## src/rtl/goertzel_bin_scheduler_if.sv

```systemverilog
// rtl/goertzel_bin_scheduler_if.sv - Goertzel manager handshake and coefficient config bus
interface goertzel_bin_scheduler_if #(
    parameter int BIN_BITS = 2
);
    logic                request_trig;
    logic [15:0]         goertzel_mag;
    logic                mag_rdy;
    logic signed [15:0]  sin_out;
    logic signed [15:0]  cos_out;
    logic                cfg_we;
    logic [BIN_BITS-1:0] cfg_addr;
    logic signed [15:0]  cfg_sin;
    logic signed [15:0]  cfg_cos;

    modport master (
        output request_trig, goertzel_mag, mag_rdy,
        output cfg_we, cfg_addr, cfg_sin, cfg_cos,
        input  sin_out, cos_out
    );

    modport slave (
        input  request_trig, goertzel_mag, mag_rdy,
        input  cfg_we, cfg_addr, cfg_sin, cfg_cos,
        output sin_out, cos_out
    );
endinterface

```

## src/rtl/goertzel_bin_scheduler.sv

```systemverilog
// rtl/goertzel_bin_scheduler.sv - per-bin coefficient server, result file and sweep peak tracker
module goertzel_bin_scheduler #(
    parameter int          NUM_BINS       = 4,
    parameter int          BIN_BITS       = 2,
    parameter logic [15:0] TIMEOUT_CYCLES = 16'hFFFF
) (
    input  logic                sys_clk,
    input  logic                sys_rst,
    input  logic                enable,
    input  logic [BIN_BITS-1:0] cfg_last_bin,
    input  logic [15:0]         threshold,
    input  logic [BIN_BITS-1:0] res_addr,
    output logic [15:0]         res_mag,
    output logic [BIN_BITS-1:0] cur_bin,
    output logic                sweep_done,
    output logic [BIN_BITS-1:0] peak_bin,
    output logic [15:0]         peak_mag,
    output logic                detect,
    output logic                timeout_err,
    goertzel_bin_scheduler_if.slave bus
);

    typedef enum logic [1:0] {
        IDLE   = 2'd0,
        ARMED  = 2'd1,
        BUSY   = 2'd2,
        UPDATE = 2'd3
    } state_t;

    state_t state_q;
    state_t state_d;

    logic signed [15:0]  sin_tab [NUM_BINS];
    logic signed [15:0]  cos_tab [NUM_BINS];
    logic [15:0]         res_mem [NUM_BINS];

    logic signed [15:0]  sin_q;
    logic signed [15:0]  cos_q;
    logic                trig_q;
    logic                trig_rise;
    logic [15:0]         wdog_q;
    logic                wdog_expired;
    logic [15:0]         mag_q;
    logic [BIN_BITS-1:0] last_q;
    logic [15:0]         run_mag;
    logic [BIN_BITS-1:0] run_bin;
    logic [15:0]         upd_mag;
    logic [BIN_BITS-1:0] upd_bin;

    logic [BIN_BITS-1:0] cur_bin_d;
    logic                start_sweep;
    logic                start_bin;
    logic                store_mag;
    logic                fire_timeout;
    logic                count_wdog;
    logic                end_sweep;
    logic                load_coef;

    assign trig_rise    = bus.request_trig & ~trig_q;
    assign wdog_expired = (wdog_q >= (TIMEOUT_CYCLES - 16'd1));
    assign bus.sin_out  = sin_q;
    assign bus.cos_out  = cos_q;

    // Coefficients are frozen from the trigger edge until the bin's result has been accepted
    assign load_coef = (state_q != BUSY) && (state_d != BUSY);

    // Running maximum including the bin in UPDATE; strict compare keeps the lower index on ties
    always_comb begin
        upd_mag = run_mag;
        upd_bin = run_bin;
        if (mag_q > run_mag) begin
            upd_mag = mag_q;
            upd_bin = cur_bin;
        end
    end

    // Next-state and per-cycle control strobes
    always_comb begin
        state_d      = state_q;
        cur_bin_d    = cur_bin;
        start_sweep  = 1'b0;
        start_bin    = 1'b0;
        store_mag    = 1'b0;
        fire_timeout = 1'b0;
        count_wdog   = 1'b0;
        end_sweep    = 1'b0;
        case (state_q)
            IDLE: begin
                cur_bin_d = '0;
                if (enable) begin
                    state_d     = ARMED;
                    start_sweep = 1'b1;
                end
            end
            ARMED: begin
                if (trig_rise) begin
                    state_d   = BUSY;
                    start_bin = 1'b1;
                end else if (!enable) begin
                    state_d   = IDLE;
                    cur_bin_d = '0;
                end
            end
            BUSY: begin
                if (bus.mag_rdy) begin
                    state_d   = UPDATE;
                    store_mag = 1'b1;
                end else if (wdog_expired) begin
                    state_d      = ARMED;
                    fire_timeout = 1'b1;
                end else begin
                    count_wdog = 1'b1;
                end
            end
            UPDATE: begin
                if (cur_bin == last_q) begin
                    end_sweep = 1'b1;
                    cur_bin_d = '0;
                end else begin
                    cur_bin_d = cur_bin + BIN_BITS'(1);
                end
                if (enable) begin
                    state_d = ARMED;
                end else begin
                    state_d   = IDLE;
                    cur_bin_d = '0;
                end
            end
            default: begin
                state_d   = IDLE;
                cur_bin_d = '0;
            end
        endcase
    end

    // FSM state register
    always_ff @(posedge sys_clk) begin
        if (sys_rst) begin
            state_q <= IDLE;
        end else begin
            state_q <= state_d;
        end
    end

    // Coefficient table: host writes land at the next edge regardless of state
    always_ff @(posedge sys_clk) begin
        if (sys_rst) begin
            for (int i = 0; i < NUM_BINS; i++) begin
                sin_tab[i] <= '0;
                cos_tab[i] <= '0;
            end
        end else if (bus.cfg_we) begin
            sin_tab[bus.cfg_addr] <= bus.cfg_sin;
            cos_tab[bus.cfg_addr] <= bus.cfg_cos;
        end
    end

    // Result file write on accepted magnitude, registered read port for the host
    always_ff @(posedge sys_clk) begin
        if (sys_rst) begin
            for (int i = 0; i < NUM_BINS; i++) begin
                res_mem[i] <= '0;
            end
            res_mag <= '0;
        end else begin
            if (store_mag) begin
                res_mem[cur_bin] <= bus.goertzel_mag;
            end
            res_mag <= res_mem[res_addr];
        end
    end

    // Coefficient output register, pre-loaded with the bin that will be served next
    always_ff @(posedge sys_clk) begin
        if (sys_rst) begin
            sin_q <= '0;
            cos_q <= '0;
        end else if (load_coef) begin
            sin_q <= sin_tab[cur_bin_d];
            cos_q <= cos_tab[cur_bin_d];
        end
    end

    // Trigger edge history, bin pointer, watchdog and error flag
    always_ff @(posedge sys_clk) begin
        if (sys_rst) begin
            trig_q      <= 1'b0;
            cur_bin     <= '0;
            wdog_q      <= '0;
            mag_q       <= '0;
            timeout_err <= 1'b0;
        end else begin
            trig_q  <= bus.request_trig;
            cur_bin <= cur_bin_d;
            if (start_bin) begin
                wdog_q <= '0;
            end else if (count_wdog && (wdog_q != 16'hFFFF)) begin
                wdog_q <= wdog_q + 16'd1;
            end
            if (store_mag) begin
                mag_q <= bus.goertzel_mag;
            end
            if (fire_timeout) begin
                timeout_err <= 1'b1;
            end
        end
    end

    // Sweep bookkeeping: running peak, published peak/detect and the done pulse
    always_ff @(posedge sys_clk) begin
        if (sys_rst) begin
            last_q     <= '0;
            run_mag    <= '0;
            run_bin    <= '0;
            peak_mag   <= '0;
            peak_bin   <= '0;
            detect     <= 1'b0;
            sweep_done <= 1'b0;
        end else begin
            sweep_done <= end_sweep;
            if (start_sweep) begin
                last_q  <= cfg_last_bin;
                run_mag <= '0;
                run_bin <= '0;
            end else if (state_q == UPDATE) begin
                if (end_sweep) begin
                    peak_mag <= upd_mag;
                    peak_bin <= upd_bin;
                    detect   <= (upd_mag >= threshold);
                    run_mag  <= '0;
                    run_bin  <= '0;
                    last_q   <= cfg_last_bin;
                end else begin
                    run_mag <= upd_mag;
                    run_bin <= upd_bin;
                end
            end
        end
    end

endmodule

```

## src/flat_wrapper.sv

```systemverilog
// flat-port wrapper written by rule: the top's interface ports become plain ports
module goertzel_bin_scheduler_flat 
#(
    parameter int          NUM_BINS       = 4,
    parameter int          BIN_BITS       = 2,
    parameter logic [15:0] TIMEOUT_CYCLES = 16'hFFFF
)
  (sys_clk, sys_rst, enable, cfg_last_bin, threshold, res_addr, res_mag, cur_bin, sweep_done, peak_bin, peak_mag, detect, timeout_err, bus_request_trig, bus_goertzel_mag, bus_mag_rdy, bus_cfg_we, bus_cfg_addr, bus_cfg_sin, bus_cfg_cos, bus_sin_out, bus_cos_out);
  goertzel_bin_scheduler_if #(.BIN_BITS(BIN_BITS)) bus_i ();
  input  logic sys_clk;
  input  logic sys_rst;
  input  logic enable;
  input  logic [BIN_BITS-1:0] cfg_last_bin;
  input  logic [15:0] threshold;
  input  logic [BIN_BITS-1:0] res_addr;
  output logic [15:0] res_mag;
  output logic [BIN_BITS-1:0] cur_bin;
  output logic sweep_done;
  output logic [BIN_BITS-1:0] peak_bin;
  output logic [15:0] peak_mag;
  output logic detect;
  output logic timeout_err;
  input wire logic [$bits(bus_i.request_trig)-1:0] bus_request_trig;
  input wire logic [$bits(bus_i.goertzel_mag)-1:0] bus_goertzel_mag;
  input wire logic [$bits(bus_i.mag_rdy)-1:0] bus_mag_rdy;
  input wire logic [$bits(bus_i.cfg_we)-1:0] bus_cfg_we;
  input wire logic [$bits(bus_i.cfg_addr)-1:0] bus_cfg_addr;
  input wire logic [$bits(bus_i.cfg_sin)-1:0] bus_cfg_sin;
  input wire logic [$bits(bus_i.cfg_cos)-1:0] bus_cfg_cos;
  output wire logic [$bits(bus_i.sin_out)-1:0] bus_sin_out;
  output wire logic [$bits(bus_i.cos_out)-1:0] bus_cos_out;
  assign bus_i.request_trig = bus_request_trig;
  assign bus_i.goertzel_mag = bus_goertzel_mag;
  assign bus_i.mag_rdy = bus_mag_rdy;
  assign bus_i.cfg_we = bus_cfg_we;
  assign bus_i.cfg_addr = bus_cfg_addr;
  assign bus_i.cfg_sin = bus_cfg_sin;
  assign bus_i.cfg_cos = bus_cfg_cos;
  assign bus_sin_out = bus_i.sin_out;
  assign bus_cos_out = bus_i.cos_out;
  goertzel_bin_scheduler #(.NUM_BINS(NUM_BINS), .BIN_BITS(BIN_BITS), .TIMEOUT_CYCLES(TIMEOUT_CYCLES)) u_core (.sys_clk(sys_clk), .sys_rst(sys_rst), .enable(enable), .cfg_last_bin(cfg_last_bin), .threshold(threshold), .res_addr(res_addr), .res_mag(res_mag), .cur_bin(cur_bin), .sweep_done(sweep_done), .peak_bin(peak_bin), .peak_mag(peak_mag), .detect(detect), .timeout_err(timeout_err), .bus(bus_i));
endmodule
```

## config.mk

```make
export PLATFORM = asap7
export DESIGN_NAME = goertzel_bin_scheduler_flat
export DESIGN_NICKNAME = d
export VERILOG_FILES = /design/src/rtl/goertzel_bin_scheduler_if.sv /design/src/rtl/goertzel_bin_scheduler.sv /design/src/flat_wrapper.sv
export SDC_FILE = /design/constraint.sdc
export NUM_CORES = 1
export LEC_CHECK = 0
export BUFFER_PORTS_ARGS = -buffer_cell BUFx4_ASAP7_75t_R
export CAP_MARGIN = 20
export CORE_ASPECT_RATIO = 0.6
export CORE_MARGIN = 2
export CORE_UTILIZATION = 25
export CORNER = WC
export DETAILED_ROUTE_END_ITERATION = 7
export MAX_ROUTING_LAYER = M5
export SYNTH_ARGS = -nofsm -noshare
export SYNTH_HDL_FRONTEND = slang
export SYNTH_SLANG_ARGS = --single-unit
```

## constraint.sdc

```tcl
# times in ps, capacitances in fF
create_clock -name sys_clk -period 705 [get_ports sys_clk]
set_clock_uncertainty 5 [all_clocks]
set_input_delay 105.75 -clock sys_clk [delete_from_list [all_inputs] [get_ports sys_clk]]
set_output_delay 105.75 -clock sys_clk [all_outputs]
set_load 2 [all_outputs]
```

Word-level counts from Yosys, hierarchy flattened
Memories as Yosys holds them, arrays and structs flattened. A register that Yosys moved wholly into a read port is not among the register bits.
Cells that the tools add are included.
Storage, ports and cells
  bits in registers: 78
  RAM bits: 192
  bits of input ports: 76
  output and inout port bits: 71
  word-level logic and storage cells: 93
  memories kept: 3
Memory list
  u_core.cos_tab: words 4, bits a word 16, rd ports 1, clocked after memory_dff 1, write ports 4, line goertzel_bin_scheduler.sv:34  | logic signed [15:0] cos_tab [NUM_BINS];
  u_core.res_mem: words 4, bits a word 16, rd ports 1, clocked after memory_dff 1, write ports 4, line goertzel_bin_scheduler.sv:35  | logic [15:0] res_mem [NUM_BINS];
  u_core.sin_tab: words 4, bits a word 16, rd ports 1, clocked after memory_dff 1, write ports 4, line goertzel_bin_scheduler.sv:33  | logic signed [15:0] sin_tab [NUM_BINS];
Operators by class
  add/sub/neg operators: 2
  magnitude comparators: 3
  eq/ne operators: 7
  mux-type cells: 50
  bitwise logic cells: 3
  reductions and logical operators: 12
Operator list (number)
  16-bit 2-to-1 mux: 5
  16-bit OR reduction: 3
  2-bit 2-to-1 mux: 17
  1-bit 2-to-1 mux: 26
  16-bit by 1-bit adder with 16-bit output (second input constant): 1
  16-bit greater-or-equal comparator: 1
  16-bit greater-or-equal comparator (second input constant): 1
  16-bit > comparator: 1
  16-bit != test (second input constant): 1
  2-bit one-hot mux with 4 select lines: 1
  2-bit one-hot mux with 3 select lines: 1
  2-bit equality test (second input constant): 2
  2-bit != test (second input constant): 2
  2-bit nonzero test: 2
  2-bit OR reduction: 2
  3-bit AND reduction: 1
  2-bit by 1-bit adder with 2-bit output (second input constant): 1
  2-bit by 1-bit equality test with 1-bit output (second input constant): 1
  2-bit equality test: 1
  1-bit logical AND: 2
  2-bit logical NOT: 1
  1-bit inverter: 2
  2-bit AND reduction: 1
  1-bit bitwise AND: 1

Depth between registers and ports, before layout
Gate-level depths: netlist of run 1.
  depth after elaboration: 7
  depth in mapped cells: 13
  mapped depth without buffers: 11

Worst setup path after synthesis of run 1
OpenSTA, ideal clock, no wires.
  kind: register to register
  start point: register u_core.run_mag[13]
  end point: register u_core.detect
  setup time: 28.8 ps
  data arrival time: 661.2 ps
  data required time: 671.2 ps
  setup slack: 10.0 ps
  stages on the path, launching flop included: 13
  path buffers: 1
  clock period less this slack: 695.0 ps
  cell sequence: DFFHQNx1 XNOR2x1 AND4x2 OAI21x1 OA211x2 BUFx6f OA211x2 AO21x2 AO22x2 OR5x1 OR5x1 AOI21x1 OA31x2
Between the ends
  word-level cells in the longest chain between the ends: 3
Ends and longest elaborated chain
  from (decl): line goertzel_bin_scheduler.sv:45  | logic [15:0] run_mag;
  from (signal assigned): line goertzel_bin_scheduler.sv:234  | run_mag <= upd_mag;
  16-bit > comparator: line goertzel_bin_scheduler.sv:71  | if (mag_q > run_mag) begin
  16-bit 2-to-1 mux *: line goertzel_bin_scheduler.sv:71
  16-bit greater-or-equal comparator *: line goertzel_bin_scheduler.sv:229  | detect <= (upd_mag >= threshold);
  to (signal assigned): line goertzel_bin_scheduler.sv:229
  to (decl): line goertzel_bin_scheduler.sv:18  | output logic detect,
Every way passes the cells marked *; elsewhere a longest branch is shown, timed or not.
A chain may end at the register's enable or synchronous reset.

Final worst setup path of run 1
  start point: register u_core.mag_q[7]
  end point: register u_core.detect
Between the ends
  word-level cells in the longest chain between the ends: 3
Ends and longest elaborated chain
  from (decl): line goertzel_bin_scheduler.sv:43  | logic [15:0] mag_q;
  from (signal assigned): line goertzel_bin_scheduler.sv:201  | mag_q <= bus.goertzel_mag;
  16-bit > comparator: line goertzel_bin_scheduler.sv:71
  16-bit 2-to-1 mux *: line goertzel_bin_scheduler.sv:71
  16-bit greater-or-equal comparator *: line goertzel_bin_scheduler.sv:229
Marked as above.

==> impl_summary.log, run 1 <==
[metrics] arrival time of data at the critical path endpoint: just under 800 ps
[metrics] Final Hold Fails: 0
[metrics] CTS tree: done
[metrics] count of H-tree levels built during CTS: 1
[metrics] count of final setup violators: 0
[metrics] leading post-synthesis cells by cell area: DFFHQNx1_ASAP7_75t_R, OA211x2_ASAP7_75t_R, OA21x2_ASAP7_75t_R, OAI21x1_ASAP7_75t_R, BUFx2_ASAP7_75t_R
[metrics] kind of path behind the tightest hold check: in -> reg
[metrics] leakage power of the design: roughly 3.4 uW
[metrics] most frequent standard cell in the layout excluding fill and tap cells: DFFHQNx1_ASAP7_75t_R
[metrics] max cap viols: 0
[metrics] slowest library cell on the worst path: DFFHQNx1_ASAP7_75t_R
[metrics] Peak Freq: 1.45 GHz
[metrics] ys flop type: DFFHQNx1_ASAP7_75t_R
[metrics] fill cell total of the finished layout: roughly 3.6k
[metrics] number of instances in the synthesized netlist: between 1.5k and 2k
[metrics] count of synthesis-stage warnings from yosys: 1
[metrics] maximum number of pins on one net before global-route repair: 68
[metrics] final design utilization: 28.1%
[metrics] type of element launching the critical path: register
[metrics] register bit count reported by yosys: between 300 and 400
[metrics] vias in the first global route: about 13k
[metrics] number of vias in the routed layout: 15.0k
[metrics] final WL: 5350 microns
[metrics] routed wl M4: 519 microns
[metrics] status: finished, final reports clean
[metrics] Crit path required time: about 810 ps
[metrics] initial standard-cell utilization of the core: roughly 26%
[metrics] number of remaining DRC errors: 0
[metrics] Detailed Route Iter0 Violations: 335
[metrics] total power divided by cell area: ~3800 nW/um^2
[metrics] number of I/O pins: 147
[metrics] first-pass GRT wire length: ~8000 microns
[metrics] floorplan die area: between 1000 and 1500 sq um
[metrics] core region area: between 800 and 900 sq um
[metrics] maximum vdd drop: between 0.002 and 0.0025 V
[metrics] total count of max-transition violations in the final report: 0
[metrics] M2 WL: ~2300 microns
[metrics] Worst-Skew Late Latency: roughly 130 ps
[metrics] Worst Hold Slack: approximately 16 ps
[metrics] clock transition time at the flip-flop clock pins of the worst setup and hold paths: approximately 27 ps
[metrics] routed vias/inst: between 7 and 8
[metrics] CP endpoint kind: register
[metrics] fin nets: 1795
[metrics] Bufs on Longest Clock Path: 3
[metrics] syn nets: around 1.7k
[metrics] unique cell type count in the Yosys netlist: 39
[metrics] GRT overflow: 0
[metrics] average footprint of a synthesized cell: between 0.1 and 0.15 sq um
[metrics] count of non-filler cells in the finished layout: 1939
[metrics] placed standard-cell area: around 230 sq um
[metrics] cell chosen for the clock root: BUFx8_ASAP7_75t_R
[metrics] maximum cell stage delay along the critical path: around 93 ps
[metrics] total instance count after detailed placement: 1900
[metrics] Final Cell Area: approximately 240 sq um
[metrics] Die H: approximately 27 microns
[metrics] antenna fix cells: 0
[metrics] top cell type's share of synthesized area: approximately 43%
[metrics] start-to-end type of the worst setup path: reg -> reg
[metrics] site row count: 83
[metrics] die extent in x: between 40 and 50 microns
[metrics] gp weighted congestion: between 0.5 and 0.6
[metrics] First-pass DRT Iterations: 4
[metrics] CP max FO: 7
[metrics] count of nets left with antenna violations after detail routing: 0
[metrics] M3 layer wire length in the routed design: roughly 2300 microns
[metrics] cell type with the highest aggregate area in the netlist: DFFHQNx1_ASAP7_75t_R
[metrics] DP Wirelength: approximately 3700 microns
[metrics] sequential area share after synthesis: 42.7%
[metrics] GRT Resource Usage Total: ~7.2%
[metrics] Final Critical Period: between 600 and 700 ps
[metrics] ordered list of cells on the worst path: INVx1 -> OAI22x1 -> OR3x1 -> OA211x2 -> BUFx3 -> OA211x2 -> AO21x2 -> AO22x2 -> OR5x1 -> OR5x1 -> AOI21x1 -> OA31x2
[metrics] average wire length per cell after detail routing: approximately 2.8 microns
[metrics] clock net sink count: roughly 320
[metrics] period utilisation layout: 97.9%
[metrics] actual transition at the worst max-transition pin: around 250 ps
[metrics] setup repair after global routing missed its margin: no
[metrics] most used cells in the layout excluding fill and tap cells: DFFHQNx1_ASAP7_75t_R, INVx1_ASAP7_75t_R, OA211x2_ASAP7_75t_R
[metrics] number of clock buffers inserted by TritonCTS: 18
[metrics] Post-Synthesis Cell Area: roughly 220 sq um
[metrics] worst rel slew slack: approximately 22%
[metrics] highest routed metal layer: M5
[metrics] area delta synth->final: 10.0%
[metrics] proportion of synthesized flip-flops having asynchronous set or reset: 0%
[metrics] Setup TNS Final: 0 ps
[metrics] share of cells above drive strength 1: a little under two fifths
[metrics] number of buffers added on ports: between 100 and 150
[registers in the layout, indices dropped and copies added, names as in the netlist]
register / flops
u_core.cur_bin: 2
u_core.res_mag: 16
u_core.sweep_done: 1
u_core.timeout_err: 1
u_core.wdog_q: 16
u_core.detect: 1
u_core.bus.sin_out: 16
u_core.run_bin: 2
u_core.last_q: 2
u_core.mag_q: 16
u_core.res_mem: 64
u_core.state_q: 2
u_core.cos_tab: 64
u_core.sin_tab: 64
u_core.bus.cos_out: 16
u_core.peak_mag: 16
u_core.trig_q: 1
u_core.run_mag: 16
u_core.peak_bin: 2
[area by class of cell]
type	instances	area [sq um]	area share, %
multi-input cells	917	100	41.8
flip-flops and latches	318	92.7	38.8
repair buffers	214	20.8	8.71
inverters	250	11.0	4.59
clock buffers	29	8.00	3.35
well taps	208	6.07	2.54
clock inverters	3	0.467	0.195
[through the flow]
step	worst slack [ps]	total power (uW)
3_5_place_dp	-6.45	589
6_report	14.8	918
5_1_grt	0.768	943
4_1_cts	3.41	923
3_3_place_gp	-1.83	589
2_1_floorplan	9.98	556
[synth_stat cells, drive strengths merged (2+ instances only)]
master / number
AND2: 41
AND3: 21
AND4: 3
AO21: 22
AO22: 72
AO32: 34
AOI21: 5
AOI211: 5
AOI22: 4
BUF: 186
DFFHQN: 318
INV: 250
MAJ: 5
NAND2: 132
NOR2: 16
OA21: 151
OA211: 163
OA31: 2
OAI21: 117
OAI22: 18
OR2: 14
OR3: 48
OR4: 8
OR5: 3
XNOR2: 17
XOR2: 8
[worst max-delay path, delay by kind of cell (launching register included)]
kind                   cells  cell delay (ps)
AOI/OAI and AO/OA          7              297
DFF                        1               93
buffers and inverters      2               84
and+or+nand+nor            3              189
[path summary, 6_finish.rpt]
kind / startpoint / end / slack (ps) / cells after the start
setup reg to reg: u_core.mag_q[7] / u_core.detect / 15 / 12
setup / recovery: u_core.mag_q[7] / u_core.detect / 15 / 12
hold / removal: bus_cfg_cos[5] / u_core.cos_tab[3][5] / 16 / 2
hold reg to reg: u_core.wdog_q[15] / u_core.wdog_q[15] / 78 / 1
[layer usage]
metal	GRT usage [%]	vias up
M4	1.84	140
M7	-	-
M2	13.9	8426
M5	1.38	0
M6	-	0
M1	-	5728
M3	9.86	753
[kinds of logic (layout without fill, tap and decap cells)]
kind of cell,Yosys count,after routing,synth area share [%]
compound gates,598,599,31.9
simple gates,288,288,11.8
xor+xnor,25,25,1.87
flops,318,318,42.7
fa+ha+maj,5,5,0.302
buf+inv,436,496,11.3
[timing repair]
item | CTS | global route
hold buffers | 0 | 0
pin swaps | 2 | 3
setup buffers | 2 | 4
gates resized for setup | 0 | 3
cloned | 0 | 1
endpoints found under the setup margin | 1 | 1
[power by group]
group          internal [uW]  leakage (uW)  switching, uW
clock                    190         0.177            152
sequential               442         0.827           8.76
combinational           62.8          2.36           60.0
total                    694          3.36            220
Power figures use the tool's default switching activity.
==> run 2, diff against run 1 <==
==> constraint.sdc (replaced) <==
# times in ps, capacitances in fF
create_clock -name sys_clk -period 705 [get_ports sys_clk]
set_clock_uncertainty 5 [all_clocks]
set_input_delay 70.5 -clock sys_clk [delete_from_list [all_inputs] [get_ports sys_clk]]
set_output_delay 70.5 -clock sys_clk [all_outputs]
set_load 2 [all_outputs]
==> impl_summary.log, run 2 (synthesized netlist as in run 1, its figures left out) <==
[metrics] Crit path required time: roughly 810 ps
[metrics] Die H: about 27 microns
[metrics] CP endpoint kind: register
[metrics] Bufs on Longest Clock Path: 3
[metrics] clock transition time at the flip-flop clock pins of the worst setup and hold paths: between 20 and 30 ps
[metrics] reg-to-reg critical path startpoint: u_core.run_mag[2]
[metrics] Global Route M2 Usage: between 10% and 20%
[metrics] most frequent standard cell in the layout excluding fill and tap cells: DFFHQNx1_ASAP7_75t_R
[metrics] multi-input gate area in the final layout: 99.9 sq um
[metrics] clock net sink count: between 300 and 400
[metrics] first-pass GRT wire length: about 8000 microns
[metrics] area delta synth->final: 13.0%
[metrics] number of buffers added on ports: 146
[metrics] Final Cell Area: 245 sq um
[metrics] routed vias/inst: about 7.7
[metrics] leakage power of the design: 3.45 uW
[metrics] worst-case setup margin in the final layout: ~12 ps
[metrics] count of cell instances traversed by the critical path: 12
[metrics] max cap viols: 0
[metrics] most used cells in the layout excluding fill and tap cells: DFFHQNx1_ASAP7_75t_R, INVx1_ASAP7_75t_R, OA211x2_ASAP7_75t_R
[metrics] antenna fix cells: 0
[metrics] M3 layer wire length in the routed design: 2330 microns
[metrics] CP Launch Point: u_core.run_mag[2]
[metrics] Post-Place Setup Slack: around 5.2 ps
[metrics] vias in the first global route: about 14k
[metrics] GRT Resource Usage Total: ~7.2%
[metrics] gp weighted congestion: 0.590
[metrics] Peak Freq: approximately 1.4 GHz
[metrics] routed wl M4: ~530 microns
[metrics] count of non-filler cells in the finished layout: 2029
[metrics] end of the worst register-to-register path: u_core.detect
[metrics] placed standard-cell area: ~230 sq um
[metrics] number of I/O pins: 147
[metrics] total power divided by cell area: between 3000 and 4000 nW/um^2
[metrics] status: finished, final reports clean
[metrics] number of vias in the routed layout: around 16k
[metrics] actual transition at the worst max-transition pin: about 260 ps
[metrics] die extent in x: between 40 and 50 microns
[metrics] largest registers: u_core.cos_tab (64), u_core.res_mem (64), u_core.sin_tab (64)
[metrics] Worst-Skew Late Latency: approximately 140 ps
[metrics] First-pass DRT Iterations: 4
[metrics] worst rel slew slack: roughly a fifth
[metrics] maximum number of pins on one net before global-route repair: 65
[metrics] cell chosen for the clock root: BUFx8_ASAP7_75t_R
[metrics] core region area: approximately 850 sq um
[metrics] fill cell total of the finished layout: roughly 3.6k
[metrics] DP Wirelength: roughly 3700 microns
[metrics] fin nets: 1887
[metrics] count of H-tree levels built during CTS: 1
[metrics] critical path buffer and inverter count: 1
[metrics] slowest library cell on the worst path: DFFHQNx1_ASAP7_75t_R
[metrics] Final Hold Fails: 0
[metrics] start-to-end type of the worst setup path: reg -> reg
[metrics] CP max FO: 7
[metrics] Top delay family on crit path: compound AO/OA/AOI/OAI gates
[metrics] site row count: a little over 80
[metrics] period utilisation layout: approximately 100%
[metrics] maximum cell stage delay along the critical path: between 80 and 90 ps
[metrics] share of cells above drive strength 1: between 40% and 50%
[metrics] M3 track demand over resource in global routing: a little under 10%
[metrics] ordered list of cells on the worst path: XNOR2x2 -> OA211x2 -> AOI22x1 -> OA211x2 -> OAI21x1 -> BUFx3 -> AO21x2 -> AO22x2 -> OR5x1 -> OR5x1 -> AOI21x1 -> OA31x2
[metrics] setup repair after global routing missed its margin: yes
[metrics] type of element launching the critical path: register
[metrics] number of remaining DRC errors: 0
[metrics] initial standard-cell utilization of the core: around a quarter
[metrics] layer with the highest usage: M2
[metrics] path depth of the worst reg2reg path: 12
[metrics] Critical Path Sink: u_core.detect
[metrics] CTS tree: done
[metrics] total count of max-transition violations in the final report: 0
[metrics] GRT overflow: 0
[metrics] global-route M4 utilization: under 10%
[metrics] kind of path behind the tightest hold check: in -> reg
[metrics] Register Area: around 90 sq um
[metrics] Detailed Route Iter0 Violations: 373
[metrics] floorplan die area: between 1000 and 1500 sq um
[metrics] total instance count after detailed placement: around 1.9k
[metrics] arrival time of data at the critical path endpoint: about 800 ps
[metrics] final WL: 5390 microns
[metrics] average wire length per cell after detail routing: roughly 2.7 microns
[metrics] M2 WL: approximately 2300 microns
[metrics] maximum vdd drop: 0.00202 V
[metrics] R2R setup slack: approximately 12 ps
[metrics] count of final setup violators: 0
[metrics] Final Critical Period: roughly 690 ps
[metrics] number of clock buffers inserted by TritonCTS: 19
[metrics] count of nets left with antenna violations after detail routing: 0
-- run 2: worst min path at each step --
| stage | startpoint | to | slack (ps) | cells after the start |
|---|---|---|---|---|
| after floorplan | u_core.wdog_q[15] | u_core.wdog_q[15] | 69 | 1 |
| after global placement | u_core.wdog_q[15] | u_core.wdog_q[15] | 72 | 1 |
| after detailed placement | u_core.wdog_q[15] | u_core.wdog_q[15] | 74 | 1 |
| after CTS | bus_cfg_cos[4] | u_core.cos_tab[2][4] | 0.5 | 3 |
| after global routing | bus_cfg_cos[8] | u_core.cos_tab[3][8] | 0.2 | 3 |
| final | bus_cfg_sin[14] | u_core.sin_tab[1][14] | 6 | 3 |
-- run 2: final cells by class --
cell class	instances	share of cell area [%]
inverters	250	4.47
multi-input cells	916	40.7
clock buffers	25	2.93
flip-flops and latches	318	37.8
well taps	208	2.47
clock inverters	6	0.440
repair buffers	306	11.2
-- run 2: where the power goes --
group          leakage (uW)  internal [uW]  total (uW)  switching, uW
Sequential            0.827            442         451           8.84
Combinational          2.46           68.0         133           62.3
Clock                 0.168            175         331            155
Total                  3.45            685         915            226
-- run 2: per-layer routing --
layer	vias to the layer above	share of wire, %
M1	5906	-
M2	8631	43
M3	893	43
M4	138	9.9
M5	0	3.6
M6	0	0
M7	-	0
-- run 2: per-stage QoR --
step | total power (uW) | util (%) | hold slack, ps | setup TNS, ps
2_1_floorplan | 556 | - | 69.4 | 0
3_3_place_gp | 590 | 27.1 | 71.9 | 0
3_5_place_dp | 591 | 27.1 | 74.1 | 0
4_1_cts | 918 | 28.7 | 0.538 | 0
5_1_grt | 940 | 28.9 | 0.223 | -5.38
6_report | 915 | 28.9 | 5.93 | 0
-- run 2: repair_timing --
action	in CTS	in global routing
setup buffers	0	8
gates resized for setup	0	5
hold buffers	68	13
hold endpoints to repair	215	19
endpoints found under the setup margin	0	1
-- run 2: worst min-delay path, delay by kind of cell --
family / cells / cell delay (ps)
AO/OA/AOI/OAI: 1 / 36
buffers and inverters: 2 / 63
